<file path="src/rtl/oam_dma_ctrl.sv">
// oam_dma_ctrl: sprite OAM DMA, copies CPU page $XX00-$XXFF to OAM_DATA_ADDR after a write to DMA_REG_ADDR
// Ports: CLK/RESET_n (async active-low); CPU_ADDR, CPU_RW_n, CPU_DATA_OUT snoop the CPU for the trigger;
// BUS_DATA_IN is the muxed read data; CPU_HALT/DMA_ACTIVE flag bus ownership; DMA_ADDR, DMA_RW_n,
// DMA_DATA_OUT drive the bus; DMA_DONE pulses once after the final write.
// Optional macro OAM_DMA_ODD_ALIGN_EN adds the ALIGN dummy cycle when the HALT cycle has odd parity.
module oam_dma_ctrl #(
  parameter logic [15:0] DMA_REG_ADDR  = 16'h4014,
  parameter logic [15:0] OAM_DATA_ADDR = 16'h2004
) (
  input  logic        CLK,
  input  logic        RESET_n,
  input  logic [15:0] CPU_ADDR,
  input  logic        CPU_RW_n,
  input  logic [7:0]  CPU_DATA_OUT,
  input  logic [7:0]  BUS_DATA_IN,
  output logic        CPU_HALT,
  output logic        DMA_ACTIVE,
  output logic [15:0] DMA_ADDR,
  output logic        DMA_RW_n,
  output logic [7:0]  DMA_DATA_OUT,
  output logic        DMA_DONE
);
  typedef enum logic [2:0] {
    IDLE,
    HALT,
`ifdef OAM_DMA_ODD_ALIGN_EN
    ALIGN,
`endif
    READ,
    WRITE
  } state_t;
  state_t state, state_n;
  logic [7:0] page, idx, data_buf;
  logic       par, done;
  logic       trig;
  assign trig = (CPU_ADDR == DMA_REG_ADDR) && !CPU_RW_n;
  always_comb begin
    state_n = state;
    case (state)
      IDLE:  state_n = trig ? HALT : IDLE;
`ifdef OAM_DMA_ODD_ALIGN_EN
      HALT:  state_n = par ? ALIGN : READ;
      ALIGN: state_n = READ;
`else
      HALT:  state_n = READ;
`endif
      READ:  state_n = WRITE;
      WRITE: state_n = (idx == 8'hFF) ? IDLE : READ;
      default: state_n = IDLE;
    endcase
  end
  always_ff @(posedge CLK or negedge RESET_n) begin
    if (!RESET_n) begin
      state    <= IDLE;
      page     <= '0;
      idx      <= '0;
      data_buf <= '0;
      par      <= 1'b0;
      done     <= 1'b0;
    end else begin
      state <= state_n;
      par   <= ~par;
      done  <= (state == WRITE) && (idx == 8'hFF);
      if (state == IDLE && trig) begin
        page <= CPU_DATA_OUT;
        idx  <= '0;
      end
      if (state == READ) data_buf <= BUS_DATA_IN;
      if (state == WRITE) idx <= idx + 8'd1;
    end
  end
  assign CPU_HALT     = (state != IDLE);
  assign DMA_ACTIVE   = (state != IDLE);
  assign DMA_ADDR     = (state == READ) ? {page, idx} : (state == WRITE) ? OAM_DATA_ADDR : 16'h0000;
  assign DMA_RW_n     = (state != WRITE);
  assign DMA_DATA_OUT = (state == WRITE) ? data_buf : 8'h00;
  assign DMA_DONE     = done;
endmodule

</file>
<file path="config.mk">
export PLATFORM = asap7
export DESIGN_NAME = oam_dma_ctrl
export DESIGN_NICKNAME = d
export VERILOG_FILES = /design/src/rtl/oam_dma_ctrl.sv
export SDC_FILE = /design/constraint.sdc
export NUM_CORES = 1
export LEC_CHECK = 0
export BUFFER_PORTS_ARGS = -buffer_cell BUFx2_ASAP7_75t_R
export CAP_MARGIN = 20
export CORE_MARGIN = 1
export CORE_UTILIZATION = 45
export CORNER = TC
export CTS_BUF_LIST = BUFx8_ASAP7_75t_R
export DETAILED_ROUTE_END_ITERATION = 12
export PLACE_DENSITY = 0.81
export RECOVER_POWER = 50
export SETUP_SLACK_MARGIN = 10.0
export SLEW_MARGIN = 40
export SYNTH_ARGS = -nofsm -noshare
export SYNTH_HDL_FRONTEND = slang
export SYNTH_SLANG_ARGS = --single-unit
export TNS_END_PERCENT = 1
</file>
<file path="constraint.sdc">
# times in ps, capacitances in fF
create_clock -name CLK -period 290 [get_ports CLK]
set_clock_uncertainty 10 [all_clocks]
set_input_delay 43.5 -clock CLK [delete_from_list [all_inputs] [get_ports CLK]]
set_output_delay 43.5 -clock CLK [all_outputs]
set_load 0.5 [all_outputs]
</file>
## Word level (Yosys, flattened, before mapping)

Cells that the tools add are included.

| operators by class | value |
|---|---|
| add/subtract/negate cells | 1 |
| reductions and logical operators | 7 |
| equal/unequal tests | 6 |
| mux-type cells | 8 |

Operators by type and width:

| kind | count |
|---|---|
| 8-bit 2-to-1 mux | 3 |
| 16-bit by 15-bit equality test with 1-bit output, second input constant | 1 |
| 16-bit 2-to-1 mux | 1 |
| 14-bit 2-to-1 mux | 1 |
| 8-bit by 1-bit adder with 8-bit output, second input constant | 1 |
| 8-bit equality test, second input constant | 1 |
| 2-bit case mux with 4 select lines | 1 |
| 3-bit by 2-bit equality test with 1-bit output, second input constant | 2 |
| 3-bit by 1-bit equality test with 1-bit output, second input constant | 1 |
| 1-bit logical AND | 3 |
| 3-bit zero test | 1 |
| 3-bit by 2-bit inequality test with 1-bit output, second input constant | 1 |
| 3-bit nonzero test | 1 |
| 2-bit 2-to-1 mux | 1 |
| 2-bit nonzero test | 1 |
| 1-bit zero test | 1 |
| 1-bit 2-to-1 mux | 1 |

| storage, ports and cells | value |
|---|---|
| input port bits | 35 |
| output and inout bits | 28 |
| flip-flop bits (word level) | 28 |

## Longest topological paths before layout

Gate-level depths: netlist of the first run.

| logic depth | value |
|---|---|
| depth in word-level cells | 5 |
| depth in mapped cells | 6 |

## Worst setup path before layout of the first run

Ideal clock, no wire load.

| timing path | value |
|---|---|
| path kind | reg2reg |
| start point | reg idx[3] |
| end point | reg idx[7] |
| period minus slack after synthesis | 266.5 ps |
| arrival time | 232.2 ps |
| setup time | 24.2 ps |
| path buffers | 0 |
| path slack | 23.5 ps |
| cell stages (with the launch flop) | 5 |
| path through | DFFASRHQNx1 -> OR4x1 -> OR5x1 -> OR2x2 -> OAI21x1 |

| between the ends | value |
|---|---|
| cells in the longest elaborated chain, start to end | 2 |

Ends and longest elaborated chain:

| item | line | source |
|---|---|---|
| start: declaration | 33 | `logic [7:0] page, idx, data_buf;` |
| start signal: assignment | 69 | `if (state == WRITE) idx <= idx + 8'd1;` |
| 8-bit by 1-bit adder with 8-bit output | 69 |  |
| 8-bit 2-to-1 mux | 69 |  |

Every way passes these cells.
A chain may end at the register's enable or synchronous reset.

## Final worst setup path of the first run

| timing path | value |
|---|---|
| start point | reg state[0] |
| end point | out DMA_ADDR[3] |

| between the ends | value |
|---|---|
| cells in the longest elaborated chain, start to end | 2 |

Ends and longest elaborated chain:

| item | line | source |
|---|---|---|
| start: declaration | 32 | `state_t state, state_n;` |
| start signal: assignment | 61 | `state <= state_n;` |
| 3-bit by 2-bit equality test with 1-bit output | 74 | `assign DMA_ADDR = (state == READ) ? {page, idx} : (state == WRITE) ? OAM_DATA_ADDR : 16'h0000;` |
| 16-bit 2-to-1 mux | 74 |  |
| end: declaration | 18 | `output logic [15:0] DMA_ADDR,` |

Every way passes these cells.

==> summary.md, run 1 <==
| Metric | Value |
|---|---|
| Count of different cell masters after synthesis | 29 |
| Switching Power | 44.2 uW |
| Initial Utilization | 45.7% |
| Pin count of the biggest net entering global routing | 28 |
| Pleak | 0.0282 uW |
| Pwr/cell area | 5220 nW/um^2 |
| Core area | 49.7 um^2 |
| Ys Warns | 1 |
| Post-DRT Antenna Nets | 0 |
| DR DRC count | 0 |
| Hpwl dp | 381 um |
| Crit-path slowest cell | DFFASRHQNx1 |
| Outcome | completed |
| Num CTS Buffers | 3 |
| FMAX | 3580 MHz |
| Fillcell total | 269 |
| GPL Wtd Cong | 0.508 |
| CTS sink count | 27 |
| Fraction of layout cells with a size suffix above 1 | 41.3% |
| Slowest stage delay, CP | 78 ps |
| Root buf cell | BUFx8 |
| WP buf/inv | 2 |
| Commonest cells after routing, fill and taps aside | BUFx2, DFFASRHQNx1, TIEHIx1 |
| Fin. max-slew vios | 0 |
| Power share of the clock group | 43.0% |
| First-pass GRT wire length | 773 um |
| Rel. slew slack | 63.7% |
| Via Count | 1910 |
| H-tree depth | 1 |
| Vias per cell | 5.95 |
| Placement Rows | 26 |
| Drt total wl | 468 um |
| Clk pin slew, worst setup/hold paths | 18 ps |
| Die X | 9.10 um |
| Dpl ws | 20.5 ps |
| Vias in the first global route | 1861 |
| Worst setup SP type | flop |
| I/O pins | 63 |
| Die H | 9.10 um |
| Tcrit/Tclk final | 96.4% |
| Critical path type | reg -> out |
| Most common cell after layout, fill and taps aside | BUFx2 |
| Die area | 82.9 um^2 |
| Total global routing overflow | 0 |
| Max capacitance violation total | 0 |
| Max clock buf depth | 2 |
| Area growth from synthesis to layout | 37.4% |
| Post-synthesis cell area | 22.7 um^2 |
| Avg WL per Cell | 1.46 um |
| Final Hold Fails | 0 |
| Setup TNS | 0 ps |
| Comb pwr share | 10.4% |
| CP arrival | 226 ps |
| Async S/R FF share, synth | 100% |
| CTS tree | built |
| Crit path max-delay family | flip-flops |
| Avg Cell Area, Syn | 0.134 um^2 |
| Hold Path Class | in -> async |
| CP cell instances | BUFx3, NAND2x1, NOR2x1, BUFx2 |
| Worst slew pin tran | 116 ps |
| Power, Total | 163 uW |
| Critical Path RT | 237 ps |
| # port buffers | 62 |
| Post-route setup slack | 10.4 ps |
| Mapped Cells | 170 |
| CP max FO | 9 |
| Final core utilization | 62.9% |
| Count of final setup violators | 0 |
| Cts hold-fix bufs | 0 |
| Critical Path Sink Type | primary output |
| Worst VDD drop | 2.10 mV |
| Post-synthesis sequential area ratio | 45.1% |
| N_diodes | 0 |
| FF+latch count, synth | 27 |
| Power Internal | 119 uW |
| Clk Latency, worst-skew pair | 47 ps |
| RSZ-0062 raised after global routing | yes |
| Nets@finish | 305 |
| Initial DRT Pass Iterations | 2 |
| Overall Global Routing Usage | 7.39% |
| Iter 0 DRT Violations | 20 |
| Seq pwr share | 46.5% |
| Sw Share | 27.1% |
| Post-layout min period | 280 ps |
| Main synth FF type | DFFASRHQNx1 |
==> cells by family (layout without fill, tap and decap cells) <==
family,Yosys count,count (layout),synth area share [%]
AO/OA/AOI/OAI,33,33,14.7
AND/OR/NAND/NOR,74,74,31.4
flip-flops,27,27,45.1
other,1,27,0.193
buffers and inverters,35,108,8.66
==> power groups by stage <==
stage               clock network, uW  logic (uW)  registers, uW
floorplan                           0        6.40           77.6
global placement                    0        16.7           77.7
detailed placement                  0        16.9           77.8
CTS                              70.8        17.0           75.8
global route                     72.8        18.1           75.9
finish                           70.1        17.0           75.8
==> cells in the mapped netlist, types with 2 or more instances <==
| library cell | instances | area share [%] |
|---|---|---|
| AND3x1 | 16 | 6.2 |
| NAND2x1 | 6 | 2.3 |
| NOR3x1 | 2 | 1.4 |
| OR3x1 | 3 | 1.2 |
| BUFx2 | 5 | 1.6 |
| AND4x1 | 3 | 1.3 |
| BUFx6f | 2 | 1.3 |
| OR4x1 | 4 | 1.8 |
| NOR2x1 | 19 | 7.3 |
| OA21x2 | 4 | 1.8 |
| AO21x1 | 12 | 4.6 |
| OA211x2 | 3 | 1.5 |
| AND5x1 | 6 | 3.1 |
| INVx1 | 26 | 5.0 |
| AOI21x1 | 2 | 1.0 |
| OR2x2 | 2 | 0.77 |
| AO21x2 | 9 | 4.0 |
| DFFASRHQNx1 | 27 | 45 |
| AND2x2 | 7 | 2.7 |
| OR5x1 | 3 | 1.5 |
==> metrics by stage <==
stage	instance area (um^2)	hold slack [ps]	instances
after floorplan	23.9	12.3	196
after global placement	30.1	54.3	313
after detailed placement	30.1	54.5	313
after CTS	31.1	4.12	320
after global routing	31.2	5.49	321
final	31.2	1.99	321
==> path summary, 6_finish.rpt <==
check	slack, ps	endpoint	from	cells after the start
max in group asynchronous	241	DMA_DONE	RESET_n	1
setup / recovery	10	DMA_ADDR[3]	state[0]	4
hold reg to reg	55	DMA_DONE	idx[7]	1
setup reg to reg	15	idx[3]	state[0]	5
min in group CLK	7	data_buf[1]	BUS_DATA_IN[1]	2
hold / removal	2	data_buf[1]	RESET_n	1
==> routing by layer <==
layer / share of wire, % / vias up / wire length (um) / global-route usage, %
M1: - / 748 / - / -
M2: 31 / 989 / 146 / 14.2
M3: 50 / 130 / 232 / 15.2
M4: 9.8 / 43 / 46 / 2.93
M5: 9.0 / 0 / 42 / 3.87
M6: 0 / 0 / 0 / 0
M7: 0 / - / 0 / 0
==> repair_timing <==
| item | CTS | global route |
|---|---|---|
| gates resized for setup | 3 | 1 |
| endpoints found under the setup margin | 23 | 23 |
| pin swaps | 0 | 2 |
| setup buffers | 3 | 1 |
==> cell type report <==
cell class	instances	area, um^2	share of cell area (%)
clock buffer	3	0.525	1.68
clock inverter	1	0.0583	0.187
inverter	27	1.22	3.92
multi-input combinational	107	10.5	33.5
sequential	27	10.2	32.8
tap	52	1.52	4.86
tie	27	1.18	3.78
timing repair buffer	77	6.01	19.2
==> flip-flops by register name (all words and copies together) (netlist names) <==
register / count
data_buf: 8
idx: 8
page: 8
state: 2
DMA_DONE: 1
Power figures use the tool's default switching activity.
==> inputs of run 2 (changes only) <==
ABC_AREA = 1   (was default)
PLACE_DENSITY = 0.8   (was 0.81)
==> run 2 against run 1 <==
Global-route usage fell by 1.2 points. Final area rose by 1.7%. Sequential cell count unchanged. Critical path type unchanged. Largest power group is now combinational cells.
==> summary.md, run 2 <==
| Metric | Value |
|---|---|
| Outcome | completed |
| Clk Latency, worst-skew pair | 46 ps |
| CTS sink count | 27 |
| Max clock buf depth | 2 |
| Max capacitance violation total | 0 |
| Worst VDD drop | 4.31 mV |
| Ys Warns | 1 |
| Num CTS Buffers | 3 |
| Vias in the first global route | 1658 |
| Die H | 9.34 um |
| Die X | 9.34 um |
| Hold Path Class | in -> async |
| M4 wire len | 48 um |
| Count of different cell masters after synthesis | 26 |
| Async S/R FF share, synth | 100% |
| FMAX | 3610 MHz |
| Rel. slew slack | 63.4% |
| Critical Path Sink Type | primary output |
| Iter 0 DRT Violations | 19 |
| Total global routing overflow | 0 |
| Dpl ws | 49.0 ps |
| Top flop regs | data_buf (8), idx (8), page (8) |
| Critical Path RT | 237 ps |
| CP max FO | 20 |
| Post-DRT Antenna Nets | 0 |
| GPL Wtd Cong | 0.513 |
| I/O pins | 63 |
| DR DRC count | 0 |
| N_diodes | 0 |
| Post-layout min period | 277 ps |
| Top-count cell post-synth | NOR2x1 |
| Setup crit end | DMA_ADDR[15] |
| Avg WL per Cell | 1.34 um |
| Critical path type | reg -> out |
| Worst R2R End | idx[5] |
| Worst slew pin tran | 117 ps |
| Mapped Cells | 172 |
| Post-synthesis cell area | 24.2 um^2 |
| Pleak | 0.0229 uW |
| M2 WL | 137 um |
| Pin count of the biggest net entering global routing | 28 |
| # port buffers | 62 |
| Tcrit/Tclk final | 95.5% |
| Slowest stage delay, CP | 66 ps |
| Avg Cell Area, Syn | 0.141 um^2 |
| Via Count | 1672 |
| Commonest cells after routing, fill and taps aside | BUFx2, NOR2x1, DFFASRHQNx1, TIEHIx1, OAI21x1 |
| FF+latch count, synth | 27 |
| Top cells by count, synth | NOR2x1, DFFASRHQNx1, OAI21x1, INVx1, NAND2x1 |
| Final Hold Fails | 0 |
| Pwr/cell area | 14700 nW/um^2 |
| Most common cell after layout, fill and taps aside | BUFx2 |
| Core area | 51.2 um^2 |
| Vias per cell | 5.36 |
| RSZ-0062 raised after global routing | yes |
| Cell count of the worst reg-to-reg path | 4 |
| Reg2reg setup slack | 53 ps |
| Area leader, netlist | DFFASRHQNx1 |
| H-tree depth | 1 |
| First-pass GRT wire length | 704 um |
| Nets@finish | 296 |
| Worst reg2reg path startpoint | state[0] |
| Area growth from synthesis to layout | 31.1% |
| Initial Utilization | 47.3% |
| Fraction of layout cells with a size suffix above 1 | 38.1% |
| Setup crit start | state[1] |
| CP arrival | 223 ps |
| Post-CTS setup buffer count | 0 |
| Post-synthesis sequential area ratio | 42.3% |
| Fin. max-slew vios | 0 |
| CP cell instances | INVx2, NAND2x1, BUFx10, NOR2x1, BUFx2 |
| CTS tree | built |
| Main synth FF type | DFFASRHQNx1 |
| Clk pin slew, worst setup/hold paths | 19 ps |
| Post-route setup slack | 13.0 ps |
| Worst setup SP type | flop |
| Drt total wl | 418 um |
| Synth area leaders | DFFASRHQNx1, OAI21x1, NOR2x1, NAND2x1, INVx1 |
| Initial DRT Pass Iterations | 3 |
| Root buf cell | BUFx8 |
| Overall Global Routing Usage | 6.19% |
| Yosys top cell area share | 42.3% |
| Die area | 87.1 um^2 |
| Routed wl M3 | 203 um |
| Setup TNS | 0 ps |
| Placement Rows | 26 |
| Hpwl dp | 348 um |
| Count of final setup violators | 0 |
| Crit-path slowest cell | DFFASRHQNx1 |
==> run 2: cell count changes after synthesis, sizes merged, moves of 6 or more <==
cell,delta
OAI21,+26
AND3,-15
NAND2,+11
AO21,-17
NOR2,+13
AND5,-6
==> run 2: cell type report <==
cell class                      count  area, um^2
Clock buffer                        3       0.525
Tie cell                           27        1.18
Multi-Input combinational cell    109        12.0
Clock inverter                      1      0.0583
Fill cell                         296        19.4
Inverter                           28        1.28
Timing Repair Buffer               65        4.99
Tap cell                           52        1.52
Sequential cell                    27        10.2
==> run 2: worst max-delay path, delay by kind of cell, from the launching register on <==
family                 cells  cell delay, ps
buffers and inverters      3              72
flip-flops                 1              66
AND/OR/NAND/NOR            2              34
==> run 2: worst min-delay path by stage <==
stage	from	end	depth (start not counted)
after floorplan	RESET_n	DMA_DONE	0
after global placement	idx[2]	idx[2]	1
after detailed placement	idx[2]	idx[2]	1
after CTS	CPU_DATA_OUT[4]	page[4]	3
after global routing	CPU_DATA_OUT[5]	page[5]	3
final	RESET_n	idx[3]	1
==> run 2: logic make-up after synthesis <==
family / synth area share, %
simple gates: 29.9
flops: 42.3
buf+inv: 8.19
xor+xnor: 0.662
compound gates: 18.8
other cells: 0.181
==> run 2: report_power, final <==
part / total, uW / internal, uW / leakage, uW / switching, uW
Combinational: 232 / 111 / 0.0177 / 122
Sequential: 164 / 131 / 0.00441 / 33.7
Clock: 70.1 / 36.3 / 0.000767 / 33.7
Total: 466 / 277 / 0.0229 / 189
==> run 2: what timing repair did <==
action / CTS / global route
resized for setup: 3 / 6
endpoints found under the setup margin: 8 / 21
hold buffers: 0 / 0
==> run 2: per-layer routing <==
layer,vias up,global-route usage (%),share of wire [%]
M1,677,-,-
M2,864,11.5,33
M3,97,12.7,49
M4,34,3.28,11
M5,0,2.89,6.7
M6,0,0,0
M7,-,0,0
==> run 2: metrics by stage <==
| stage | util (%) | cells | total power, uW | hold slack (ps) | cell area [um^2] |
|---|---|---|---|---|---|
| 5_1_grt | 62.0 | 312 | 486 | 2.14 | 31.7 |
| 3_3_place_gp | 60.5 | 308 | 388 | 51.5 | 30.9 |
| 6_report | 62.0 | 312 | 466 | 2.85 | 31.7 |
| 2_1_floorplan | - | 198 | 328 | 12.3 | 25.4 |
| 4_1_cts | 61.7 | 312 | 463 | 3.41 | 31.6 |
| 3_5_place_dp | 60.5 | 308 | 392 | 51.8 | 30.9 |
